<file path="src/rtl/force_release_pkg.sv">
// Shared types, gate-mode constants and the reduction helper for the
// force/release override controller.
package force_release_pkg;

  // Per-channel override state.
  typedef enum logic [1:0] {
    FREE   = 2'd0,
    FORCED = 2'd1,
    ORPHAN = 2'd2
  } chan_state_e;

  // Gate functions selectable through the MODE parameter.
  localparam int MODE_AND = 0;
  localparam int MODE_OR  = 1;
  localparam int MODE_XOR = 2;

  // Widest gate the reduction helper accepts; unused upper bits are ignored.
  localparam int MAX_NIN = 32;

  // Reduce the low 'nin' bits of 'bits' with the selected gate function.
  function automatic logic gate_reduce(input logic [MAX_NIN-1:0] bits,
                                       input int nin,
                                       input int mode);
    logic acc;
    acc = (mode == MODE_AND) ? 1'b1 : 1'b0;
    for (int i = 0; i < MAX_NIN; i++) begin
      if (i < nin) begin
        case (mode)
          MODE_AND: acc = acc & bits[i];
          MODE_OR:  acc = acc | bits[i];
          MODE_XOR: acc = acc ^ bits[i];
          default:  acc = 1'b0;
        endcase
      end else begin
        acc = acc;
      end
    end
    return acc;
  endfunction

endpackage

</file>
<file path="src/rtl/force_release_chan.sv">
// One override channel: FSM, force timer, held value, registered output,
// sticky orphan / spurious-release flags and a same-cycle fault-event pulse.
module force_release_chan
  import force_release_pkg::*;
#(
  parameter int NIN     = 3,
  parameter int MODE    = 0,
  parameter int TIMEOUT = 16
) (
  input  logic           clk,
  input  logic           rst_n,
  input  logic [NIN-1:0] data,
  input  logic           force_req,
  input  logic           force_val,
  input  logic           release_req,
  input  logic           orphan_clr,
  output logic           dout,
  output logic           forced,
  output logic           orphan,
  output logic           spur_rel,
  output logic           fault_evt
);

  localparam int TW = $clog2(TIMEOUT + 1);
  localparam logic [TW-1:0] TMAX = TW'(TIMEOUT);
  localparam logic [TW-1:0] TONE = TW'(1);

  chan_state_e          state_r;
  logic                 hold_r;
  logic [TW-1:0]        timer_r;
  logic [MAX_NIN-1:0]   pad_s;
  logic                 gate_s;
  logic                 orph_evt_s;
  logic                 spur_evt_s;

  // Zero-extend the channel inputs and reduce them with the configured gate.
  always_comb begin
    pad_s          = '0;
    pad_s[NIN-1:0] = data;
    gate_s         = gate_reduce(pad_s, NIN, MODE);
  end

  // Detect the two fault events: orphan entry and release while FREE.
  always_comb begin
    orph_evt_s = 1'b0;
    spur_evt_s = 1'b0;
    case (state_r)
      FREE: begin
        if (release_req && !force_req) begin
          spur_evt_s = 1'b1;
        end else begin
          spur_evt_s = 1'b0;
        end
      end
      FORCED: begin
        if (!force_req && !release_req && (timer_r == TMAX)) begin
          orph_evt_s = 1'b1;
        end else begin
          orph_evt_s = 1'b0;
        end
      end
      default: begin
        orph_evt_s = 1'b0;
        spur_evt_s = 1'b0;
      end
    endcase
    fault_evt = orph_evt_s | spur_evt_s;
  end

  // Channel FSM with timer, held value and next-state-based registered outputs.
  always_ff @(posedge clk or negedge rst_n) begin
    if (!rst_n) begin
      state_r <= FREE;
      hold_r  <= 1'b0;
      timer_r <= '0;
      dout    <= 1'b0;
      forced  <= 1'b0;
    end else begin
      case (state_r)
        FREE: begin
          if (force_req) begin
            // Force wins over a coincident release: no spurious flag here.
            state_r <= FORCED;
            hold_r  <= force_val;
            timer_r <= '0;
            dout    <= force_val;
            forced  <= 1'b1;
          end else begin
            dout    <= gate_s;
            forced  <= 1'b0;
          end
        end
        FORCED: begin
          if (release_req) begin
            // Release wins over a coincident force.
            state_r <= FREE;
            timer_r <= '0;
            dout    <= gate_s;
            forced  <= 1'b0;
          end else if (force_req) begin
            hold_r  <= force_val;
            timer_r <= '0;
            dout    <= force_val;
            forced  <= 1'b1;
          end else if (timer_r == TMAX) begin
            state_r <= ORPHAN;
            dout    <= hold_r;
            forced  <= 1'b1;
          end else begin
            timer_r <= timer_r + TONE;
            dout    <= hold_r;
            forced  <= 1'b1;
          end
        end
        ORPHAN: begin
          if (release_req) begin
            state_r <= FREE;
            timer_r <= '0;
            dout    <= gate_s;
            forced  <= 1'b0;
          end else if (force_req) begin
            state_r <= FORCED;
            hold_r  <= force_val;
            timer_r <= '0;
            dout    <= force_val;
            forced  <= 1'b1;
          end else begin
            dout    <= hold_r;
            forced  <= 1'b1;
          end
        end
        default: begin
          state_r <= FREE;
          timer_r <= '0;
          dout    <= gate_s;
          forced  <= 1'b0;
        end
      endcase
    end
  end

  // Sticky flags: a set event in the same cycle beats orphan_clr.
  always_ff @(posedge clk or negedge rst_n) begin
    if (!rst_n) begin
      orphan   <= 1'b0;
      spur_rel <= 1'b0;
    end else begin
      if (orph_evt_s) begin
        orphan <= 1'b1;
      end else if (orphan_clr) begin
        orphan <= 1'b0;
      end else begin
        orphan <= orphan;
      end
      if (spur_evt_s) begin
        spur_rel <= 1'b1;
      end else if (orphan_clr) begin
        spur_rel <= 1'b0;
      end else begin
        spur_rel <= spur_rel;
      end
    end
  end

endmodule

</file>
<file path="src/rtl/force_release_ctrl.sv">
// Multi-channel force/release override controller: CH channel instances
// plus a saturating counter of fault events across all channels.
module force_release_ctrl
  import force_release_pkg::*;
#(
  parameter int CH      = 4,
  parameter int NIN     = 3,
  parameter int MODE    = 0,
  parameter int TIMEOUT = 16,
  parameter int CNTW    = 8
) (
  input  logic              clk,
  input  logic              rst_n,
  input  logic [CH*NIN-1:0] data_in,
  input  logic [CH-1:0]     force_req,
  input  logic [CH-1:0]     force_val,
  input  logic [CH-1:0]     release_req,
  input  logic [CH-1:0]     orphan_clr,
  output logic [CH-1:0]     dout,
  output logic [CH-1:0]     forced,
  output logic [CH-1:0]     orphan,
  output logic [CH-1:0]     spur_rel,
  output logic [CNTW-1:0]   fault_cnt
);

  // Adder wide enough for the counter plus every channel faulting at once.
  localparam int SW = $clog2(CH + 1);
  localparam int AW = CNTW + SW;
  localparam logic [AW-1:0] CNT_MAX = AW'((2 ** CNTW) - 1);

  logic [CH-1:0]   fault_evt_s;
  logic [AW-1:0]   evt_sum_s;
  logic [AW-1:0]   cnt_sum_s;
  logic [CNTW-1:0] cnt_next_s;

  for (genvar c = 0; c < CH; c++) begin : g_chan
    force_release_chan #(
      .NIN     (NIN),
      .MODE    (MODE),
      .TIMEOUT (TIMEOUT)
    ) u_chan (
      .clk         (clk),
      .rst_n       (rst_n),
      .data        (data_in[c*NIN +: NIN]),
      .force_req   (force_req[c]),
      .force_val   (force_val[c]),
      .release_req (release_req[c]),
      .orphan_clr  (orphan_clr[c]),
      .dout        (dout[c]),
      .forced      (forced[c]),
      .orphan      (orphan[c]),
      .spur_rel    (spur_rel[c]),
      .fault_evt   (fault_evt_s[c])
    );
  end

  // Sum this cycle's fault events and saturate the running count.
  always_comb begin
    evt_sum_s = '0;
    for (int i = 0; i < CH; i++) begin
      evt_sum_s = evt_sum_s + AW'(fault_evt_s[i]);
    end
    cnt_sum_s = AW'(fault_cnt) + evt_sum_s;
    if (cnt_sum_s > CNT_MAX) begin
      cnt_next_s = CNT_MAX[CNTW-1:0];
    end else begin
      cnt_next_s = cnt_sum_s[CNTW-1:0];
    end
  end

  // Fault counter register; only reset clears it.
  always_ff @(posedge clk or negedge rst_n) begin
    if (!rst_n) begin
      fault_cnt <= '0;
    end else begin
      fault_cnt <= cnt_next_s;
    end
  end

endmodule
</file>
<file path="config.mk">
export PLATFORM = asap7
export DESIGN_NAME = force_release_ctrl
export DESIGN_NICKNAME = d
export VERILOG_FILES = /design/src/rtl/force_release_pkg.sv /design/src/rtl/force_release_chan.sv /design/src/rtl/force_release_ctrl.sv
export SDC_FILE = /design/constraint.sdc
export NUM_CORES = 1
export LEC_CHECK = 0
export BUFFER_PORTS_ARGS = -buffer_cell BUFx2_ASAP7_75t_R
export CAP_MARGIN = 40
export CORE_ASPECT_RATIO = 1.25
export CORE_UTILIZATION = 27
export CORNER = BC
export DETAILED_ROUTE_END_ITERATION = 6
export SLEW_MARGIN = 20
export SYNTH_ARGS = -nofsm -noshare
export SYNTH_HDL_FRONTEND = slang
export SYNTH_SLANG_ARGS = --single-unit
</file>
<file path="constraint.sdc">
# times in ps, capacitances in fF
create_clock -name clk -period 800 [get_ports clk]
set_input_delay 160 -clock clk [delete_from_list [all_inputs] [get_ports clk]]
set_output_delay 160 -clock clk [all_outputs]
set_load 0.5 [all_outputs]
</file>
==> flow_metrics.py, run 1 <==
metrics = {
    "worst_setup_path": {
        "worst_setup_path_end_kind": "register",
        "crit_path_start": "force_req[2]",
        "path_max_fanout": 9,
        "startpoint_type": "primary input",
        "worstRegToRegCells": 11,
        "crit_type": "in2reg",
        "critPathArrivalTime_ps": 497,
        "critPathRequiredTime_ps": 833,
        "reg2reg_from": "g_chan[2].u_chan.timer_r[0]$_DFFE_PN0P_",
    },
    "clocking": {
        "cts_tree": "built",
        "clk_latency_ps": 46,
        "clock-sinks": 56,
        "ctsResizeCount": 0,
        "cts_setup_buffers": 0,
        "ctsHoldBuffers": 0,
        "cts_buffers": 5,
        "clk_pin_slew_ps": 23,
        "clk_path_buf_depth": 2,
        "cts_max_level": 2,
        "cts-root-buf": "BUFx4",
    },
    "pwr": {
        "power_switching_share_pct": 35.5,
        "power_frac_comb_pct": 33.3,
        "power.share.clock_pct": 25.6,
        "power.internal_uw": 181,
        "leakage_uw": 0.0267,
        "pwr_density_cell_mw_per_mm2": 4900,
        "p_seq_share_pct": 41.1,
        "p_sw_uw": 99.9,
        "ir_drop_uv": 1050,
    },
    "floorplan": {
        "start_util_pct": 27.4,
        "rows": 55,
        "die_h_um": 17.0,
        "core_um2": 178,
        "ios": 54,
        "dieArea_um2": 239,
        "die_w_um": 14.0,
    },
    "place": {
        "gp_congestion": 0.537,
        "io_buffer_count": 53,
        "dpl.hpwl_um": 738,
    },
    "timing": {
        "hold_viol_final": 0,
        "max_slew_margin_pct": 68.0,
        "timing.final.crit_share_pct": 58.0,
        "tns_ps": 0,
        "rsz0062_at_grt": "no",
        "period_minus_slack_ps": 464,
        "fmax_mhz": 2160,
        "clock-skew-final_ps": 3.11,
        "hold_ws_ps": 38.4,
        "setup_viol": 0,
        "drv_slew": 0,
        "worst_pin_slew_ps": 102,
    },
    "logic_synthesis": {
        "synth_cell_types": 35,
        "syn_avg_cell_area_um2": 0.134,
        "syn-cell-area_um2": 48.8,
        "yosysWarnings": 1,
        "ys.flop_type": "DFFASRHQNx1",
        "seq_area_frac_synth_pct": 43.5,
        "ys_ff_latch": 56,
        "synth-async-reset-ratio_pct": 100,
        "synthCells": 364,
    },
    "finish": {
        "drive_gt1_share_pct": 27.3,
        "regArea_um2": 21.2,
        "multi_input_area_um2": 22.2,
        "final_cell_mix": "INVx1 (56), DFFASRHQNx1 (56), TIEHIx1 (56)",
        "final_nets": 482,
        "synthToLayoutAreaGrowth_pct": 17.5,
        "utilization_pct": 32.2,
        "antenna_cells": 0,
        "n_fill_cell": 841,
    },
    "routing": {
        "drtIter0Drc": 67,
        "vias_per_cell": 6.20,
        "vias": 3470,
        "drtAntennaViolNets": 0,
        "drc": 0,
        "drt-wirelength-per-cell_um": 1.67,
        "first_pass_iters": 4,
        "finalWirelength_um": 933,
    },
    "grt": {
        "use_m2_pct": 9.73,
        "grt_pass1_wl_mm": 1.52,
        "grt_max_degree": 32,
        "grt_pass1_vias": 3324,
        "grt_use_total_pct": 4.94,
        "grt-busiest-layer": "M3",
        "grt_overflow_total": 0,
        "gr-usage-m3_pct": 10.7,
        "grt.m4_usage_pct": 2.28,
    },
    "worst_hold_path": {
        "min-delay-start": "g_chan[3].u_chan.spur_rel$_DFFE_PN0P_",
        "hold_depth": 1,
        "hold_path_class": "reg2reg",
    },
    "run": {
        "cap_violations": 0,
    },
    "outcome": {
        "status": "finished clean",
    },
}
state kept, by name, summed over array words and instances (netlist names):
| register | cells |
|---|---|
| g_chan.u_chan.timer_r | 20 |
| g_chan.u_chan.orphan | 4 |
| g_chan.u_chan.hold_r | 4 |
| g_chan.u_chan.forced | 4 |
| g_chan.u_chan.state_r | 8 |
| g_chan.u_chan.spur_rel | 4 |
| g_chan.u_chan.dout | 4 |
| fault_cnt | 8 |
Yosys cell counts, types with 4 or more instances:
library cell / instances / share of area (%)
AND2x2: 12 / 2.2
AND3x1: 19 / 3.4
AND4x1: 13 / 2.7
AO21x1: 27 / 4.8
AO221x1: 4 / 1.2
AO32x1: 6 / 1.4
AOI21x1: 6 / 1.4
BUFx2: 26 / 3.9
BUFx3: 4 / 0.72
DFFASRHQNx1: 56 / 44
INVx1: 56 / 5.0
INVx2: 8 / 0.96
MAJx2: 5 / 1.3
NAND2x1: 10 / 1.8
NOR2x1: 11 / 2.0
OA211x2: 11 / 2.6
OA21x2: 14 / 2.9
OAI21x1: 18 / 4.3
OR2x2: 6 / 1.1
OR3x1: 16 / 2.9
OR4x1: 9 / 1.9
worst max-delay path, stage by stage:
cell and delay [ps]:
BUFx2 19, OR5x1 41, OR4x2 39, NAND2x2 11, FAx1 51, FAx1 43
INVx1 22, FAx1 33, AND4x1 38, OR5x1 21, OA21x2 15
metrics by stage:
step | setup slack [ps] | total power (uW) | cell area [um2] | instances
finish | 336 | 281 | 57.4 | 560
global route | 329 | 293 | 57.4 | 560
CTS | 339 | 284 | 57.4 | 560
detailed placement | 290 | 213 | 56.2 | 552
global placement | 296 | 210 | 55.9 | 551
floorplan | 314 | 192 | 51.2 | 419
power groups by stage:
| stage | Combinational (uW) | Clock [uW] | Sequential (uW) |
|---|---|---|---|
| 2_1_floorplan | 81.7 | 0 | 111 |
| 3_3_place_gp | 92.3 | 0 | 118 |
| 3_5_place_dp | 94.5 | 0 | 118 |
| 4_1_cts | 94.6 | 74.0 | 116 |
| 5_1_grt | 99.1 | 76.6 | 117 |
| 6_report | 93.7 | 71.9 | 116 |
worst paths after layout:
| kind | slack, ps | endpoint |
|---|---|---|
| worst max-delay path | 336 | fault_cnt[5]$_DFF_PN0_ |
| max in group asynchronous | 620 | g_chan[1].u_chan.spur_rel$_DFFE_PN0P_ |
| worst min register to register | 38 | g_chan[3].u_chan.spur_rel$_DFFE_PN0P_ |
| worst min-delay path | 38 | g_chan[3].u_chan.spur_rel$_DFFE_PN0P_ |
| min in group asynchronous | 122 | g_chan[2].u_chan.dout$_DFF_PN0_ |
| worst max register to register | 400 | fault_cnt[5]$_DFF_PN0_ |
kinds of logic (layout without fill, tap and decap cells):
| group | after synthesis | in the layout | share of synthesized area (%) |
|---|---|---|---|
| fa+ha+maj | 8 | 8 | 2.60 |
| flops | 56 | 56 | 43.5 |
| compound gates | 93 | 93 | 20.8 |
| buf+inv | 95 | 126 | 10.9 |
| simple gates | 109 | 109 | 21.5 |
| xor+xnor | 2 | 2 | 0.657 |
| other cells | 1 | 56 | 0.0896 |
cell type report:
| type | instances | share of cell area (%) |
|---|---|---|
| multi-input combinational | 212 | 38.7 |
| tap | 110 | 5.59 |
| clock buffer | 8 | 2.01 |
| inverter | 64 | 5.08 |
| timing repair buffer | 54 | 7.30 |
| sequential | 56 | 37.0 |
| tie | 56 | 4.27 |
metal layers:
metal | wire length, um | share of wire [%] | vias up
M6 | 0 | 0 | 0
M2 | 327 | 35 | 1950
M4 | 78 | 8.4 | 33
M1 | - | - | 1342
M3 | 499 | 53 | 145
M7 | 0 | 0 | -
M5 | 27 | 2.9 | 0
(Power assumes the default switching activity.)
==> inputs of run 2 (changes only) <==
--- a/config.mk
+++ b/config.mk
@@ -5,6 +5,7 @@
 export SDC_FILE = /design/constraint.sdc
 export NUM_CORES = 1
 export LEC_CHECK = 0
+export ABC_AREA = 1
 export BUFFER_PORTS_ARGS = -buffer_cell BUFx2_ASAP7_75t_R
 export CAP_MARGIN = 40
 export CORE_ASPECT_RATIO = 1.25
==> constraint.sdc (replaced) <==
# times in ps, capacitances in fF
create_clock -name clk -period 430 [get_ports clk]
set_input_delay 86 -clock clk [delete_from_list [all_inputs] [get_ports clk]]
set_output_delay 86 -clock clk [all_outputs]
set_load 0.5 [all_outputs]
==> run 2 against run 1 <==
Non-clock buffer count increased by 1; first-iteration DRC count down 1.5%; critical path depth grew 1; cell area rose by 5.4%; global-route usage decreased by 0.52 points; sequential cell count unchanged; wire length fell by 6.1%; via count decreased by 5.7%; total power rose by 120%; count of clock-buffer cells in the layout fell by 2; sequential power grew 110%; hold slack lost 0.30 ps; largest power group is now combinational logic; highest routed layer unchanged.
==> flow_metrics.py, run 2 <==
metrics = {
    "worst_hold_path": {
        "hold_path_class": "reg2reg",
    },
    "finish": {
        "synthToLayoutAreaGrowth_pct": 17.2,
        "largestRegisters": "g_chan.u_chan.timer_r: 20 flops, fault_cnt: 8 flops, g_chan.u_chan.state_r: 8 flops",
        "utilization_pct": 32.5,
        "final_cell_mix": "INVx1 (62), DFFASRHQNx1 (56), TIEHIx1 (56)",
        "final_area_um2": 60.5,
        "largest_reg_flops": 20,
        "drive_gt1_share_pct": 23.1,
        "largest_register": "g_chan.u_chan.timer_r",
        "final_common_cell": "INVx1",
        "antenna_cells": 0,
        "final_nets": 510,
        "n_fill_cell": 883,
    },
    "clocking": {
        "clk_latency_ps": 45,
        "cts_tree": "built",
        "ctsResizeCount": 0,
        "ctsHoldBuffers": 0,
        "clk_path_buf_depth": 2,
        "cts-root-buf": "BUFx4",
        "cts_setup_buffers": 0,
        "cts_buffers": 5,
        "clock-sinks": 56,
        "cts_max_level": 2,
        "clk_pin_slew_ps": 23,
    },
    "floorplan": {
        "rows": 56,
        "dieArea_um2": 251,
        "core_um2": 186,
        "die_w_um": 14.4,
        "die_h_um": 17.5,
        "ios": 54,
        "start_util_pct": 27.7,
    },
    "logic_synthesis": {
        "synth_common_cells": "INVx1 (62), DFFASRHQNx1 (56), NAND2x1 (50)",
        "seq_area_frac_synth_pct": 41.2,
        "synth_cell_types": 35,
        "syn_avg_cell_area_um2": 0.135,
        "syn-cell-area_um2": 51.6,
        "yosysMostFrequentCell": "INVx1",
        "ys_ff_latch": 56,
        "synth.top_cell.area_share_pct": 41.2,
        "synth-async-reset-ratio_pct": 100,
        "synthCells": 383,
        "yosysWarnings": 1,
        "ys.flop_type": "DFFASRHQNx1",
        "synth.area.top_cells": "DFFASRHQNx1 (41%), NAND2x1 (8.5%), NOR2x1 (5.9%), OAI21x1 (5.7%), INVx1 (5.3%)",
        "yosys.area.top_type": "DFFASRHQNx1",
    },
    "grt": {
        "grt_use_total_pct": 4.42,
        "grt_max_degree": 31,
        "grt_overflow_total": 0,
        "grt_pass1_wl_mm": 1.45,
        "grt_pass1_vias": 3197,
    },
    "timing": {
        "clock-skew-final_ps": 3.06,
        "tns_ps": 0,
        "period_minus_slack_ps": 356,
        "timing.final.crit_share_pct": 82.7,
        "hold_ws_ps": 38.1,
        "rsz0062_at_grt": "no",
        "max_slew_margin_pct": 66.1,
        "setup_viol": 0,
        "hold_viol_final": 0,
        "drv_slew": 0,
        "worst_pin_slew_ps": 108,
        "fmax_mhz": 2810,
    },
    "place": {
        "io_buffer_count": 53,
        "placed_cell_area_um2": 59.6,
        "gp_congestion": 0.520,
        "dpl.hpwl_um": 707,
    },
    "worst_setup_path": {
        "crit_type": "reg2reg",
        "path_max_fanout": 5,
        "startpoint_type": "register",
        "critPathRequiredTime_ps": 462,
        "critPathArrivalTime_ps": 388,
        "worst_setup_path_end_kind": "register",
    },
    "routing": {
        "drt-wirelength-per-cell_um": 1.49,
        "first_pass_iters": 4,
        "drc": 0,
        "finalWirelength_um": 876,
        "drtIter0Drc": 66,
        "vias_per_cell": 5.56,
        "vias": 3273,
        "drtAntennaViolNets": 0,
    },
    "pwr": {
        "pwr_density_cell_mw_per_mm2": 10200,
        "leakage_uw": 0.0273,
        "ir_drop_uv": 2160,
    },
    "run": {
        "cap_violations": 0,
    },
    "outcome": {
        "status": "finished clean",
    },
}
==> run 2: cell count changes in the layout (fill, tap and decap cells not counted), sizes merged, moves of 12 or more <==
cell / delta
NAND2: +43
NAND3: +13
AO21: -13
NOR2: +25
AND4: -12
OR3: -15
==> run 2: worst paths after layout <==
| path | to | startpoint | depth (start not counted) | slack, ps |
|---|---|---|---|---|
| setup / recovery | fault_cnt[2]$_DFF_PN0_ | g_chan[2].u_chan.state_r[1]$_DFFE_PN0P_ | 12 | 74 |
| hold / removal | fault_cnt[7]$_DFF_PN0_ | fault_cnt[7]$_DFF_PN0_ | 1 | 38 |
| setup reg to reg | fault_cnt[2]$_DFF_PN0_ | g_chan[2].u_chan.state_r[1]$_DFFE_PN0P_ | 12 | 74 |
| hold reg to reg | fault_cnt[7]$_DFF_PN0_ | fault_cnt[7]$_DFF_PN0_ | 1 | 38 |
| max in group asynchronous | g_chan[3].u_chan.hold_r$_DFFE_PN0P_ | rst_n | 2 | 311 |
| min in group asynchronous | g_chan[2].u_chan.hold_r$_DFFE_PN0P_ | rst_n | 1 | 57 |
==> run 2: layer usage <==
layer	wire length, um	track usage (%)
M4	84	2.00
M3	435	9.00
M2	324	9.16
M6	0	0
M5	32	1.45
M7	0	0
==> run 2: cells by family after synthesis <==
logic type | after synthesis | share of synthesized area [%]
flops | 56 | 41.2
xor+xnor | 5 | 1.55
fa+ha+maj | 4 | 1.44
simple gates | 143 | 28.0
other cells | 1 | 0.0848
buf+inv | 97 | 10.4
compound gates | 77 | 17.4
==> run 2: through the flow <==
step                      cells  total power [uW]  worst slack, ps
after global placement      581               511             42.8
after global routing        589               646             58.0
after detailed placement    582               517             33.5
after CTS                   589               625             74.3
final                       589               617             74.3
after floorplan             438               474             62.6
==> run 2: final cells by class <==
class	instances	area, um2	share of cell area (%)
well taps	112	3.27	5.40
repair buffers	55	4.27	7.07
flip-flops and latches	56	21.2	35.1
multi-input cells	229	24.9	41.2
tie cells	56	2.45	4.05
inverters	74	3.50	5.79
clock buffers	6	0.744	1.23
clock inverters	1	0.0875	0.145
==> run 2: report_power, final <==
group | switching (uW) | internal, uW | total, uW
registers | 43.1 | 203 | 246
clock network | 62.6 | 45.4 | 108
logic | 148 | 115 | 263
total | 254 | 363 | 617
==> run 2: critical path, cell delays in order (launching register included) <==
cell,delay (ps)
DFFASRHQNx1,61
NAND2x1,25
NOR2x1,16
INVx1,17
OR2x2,21
NAND2x1,9
FAx1,52
FAx1,33
INVx1,14
FAx1,30
AND3x1,35
NAND2x2,16
NAND2x1,11
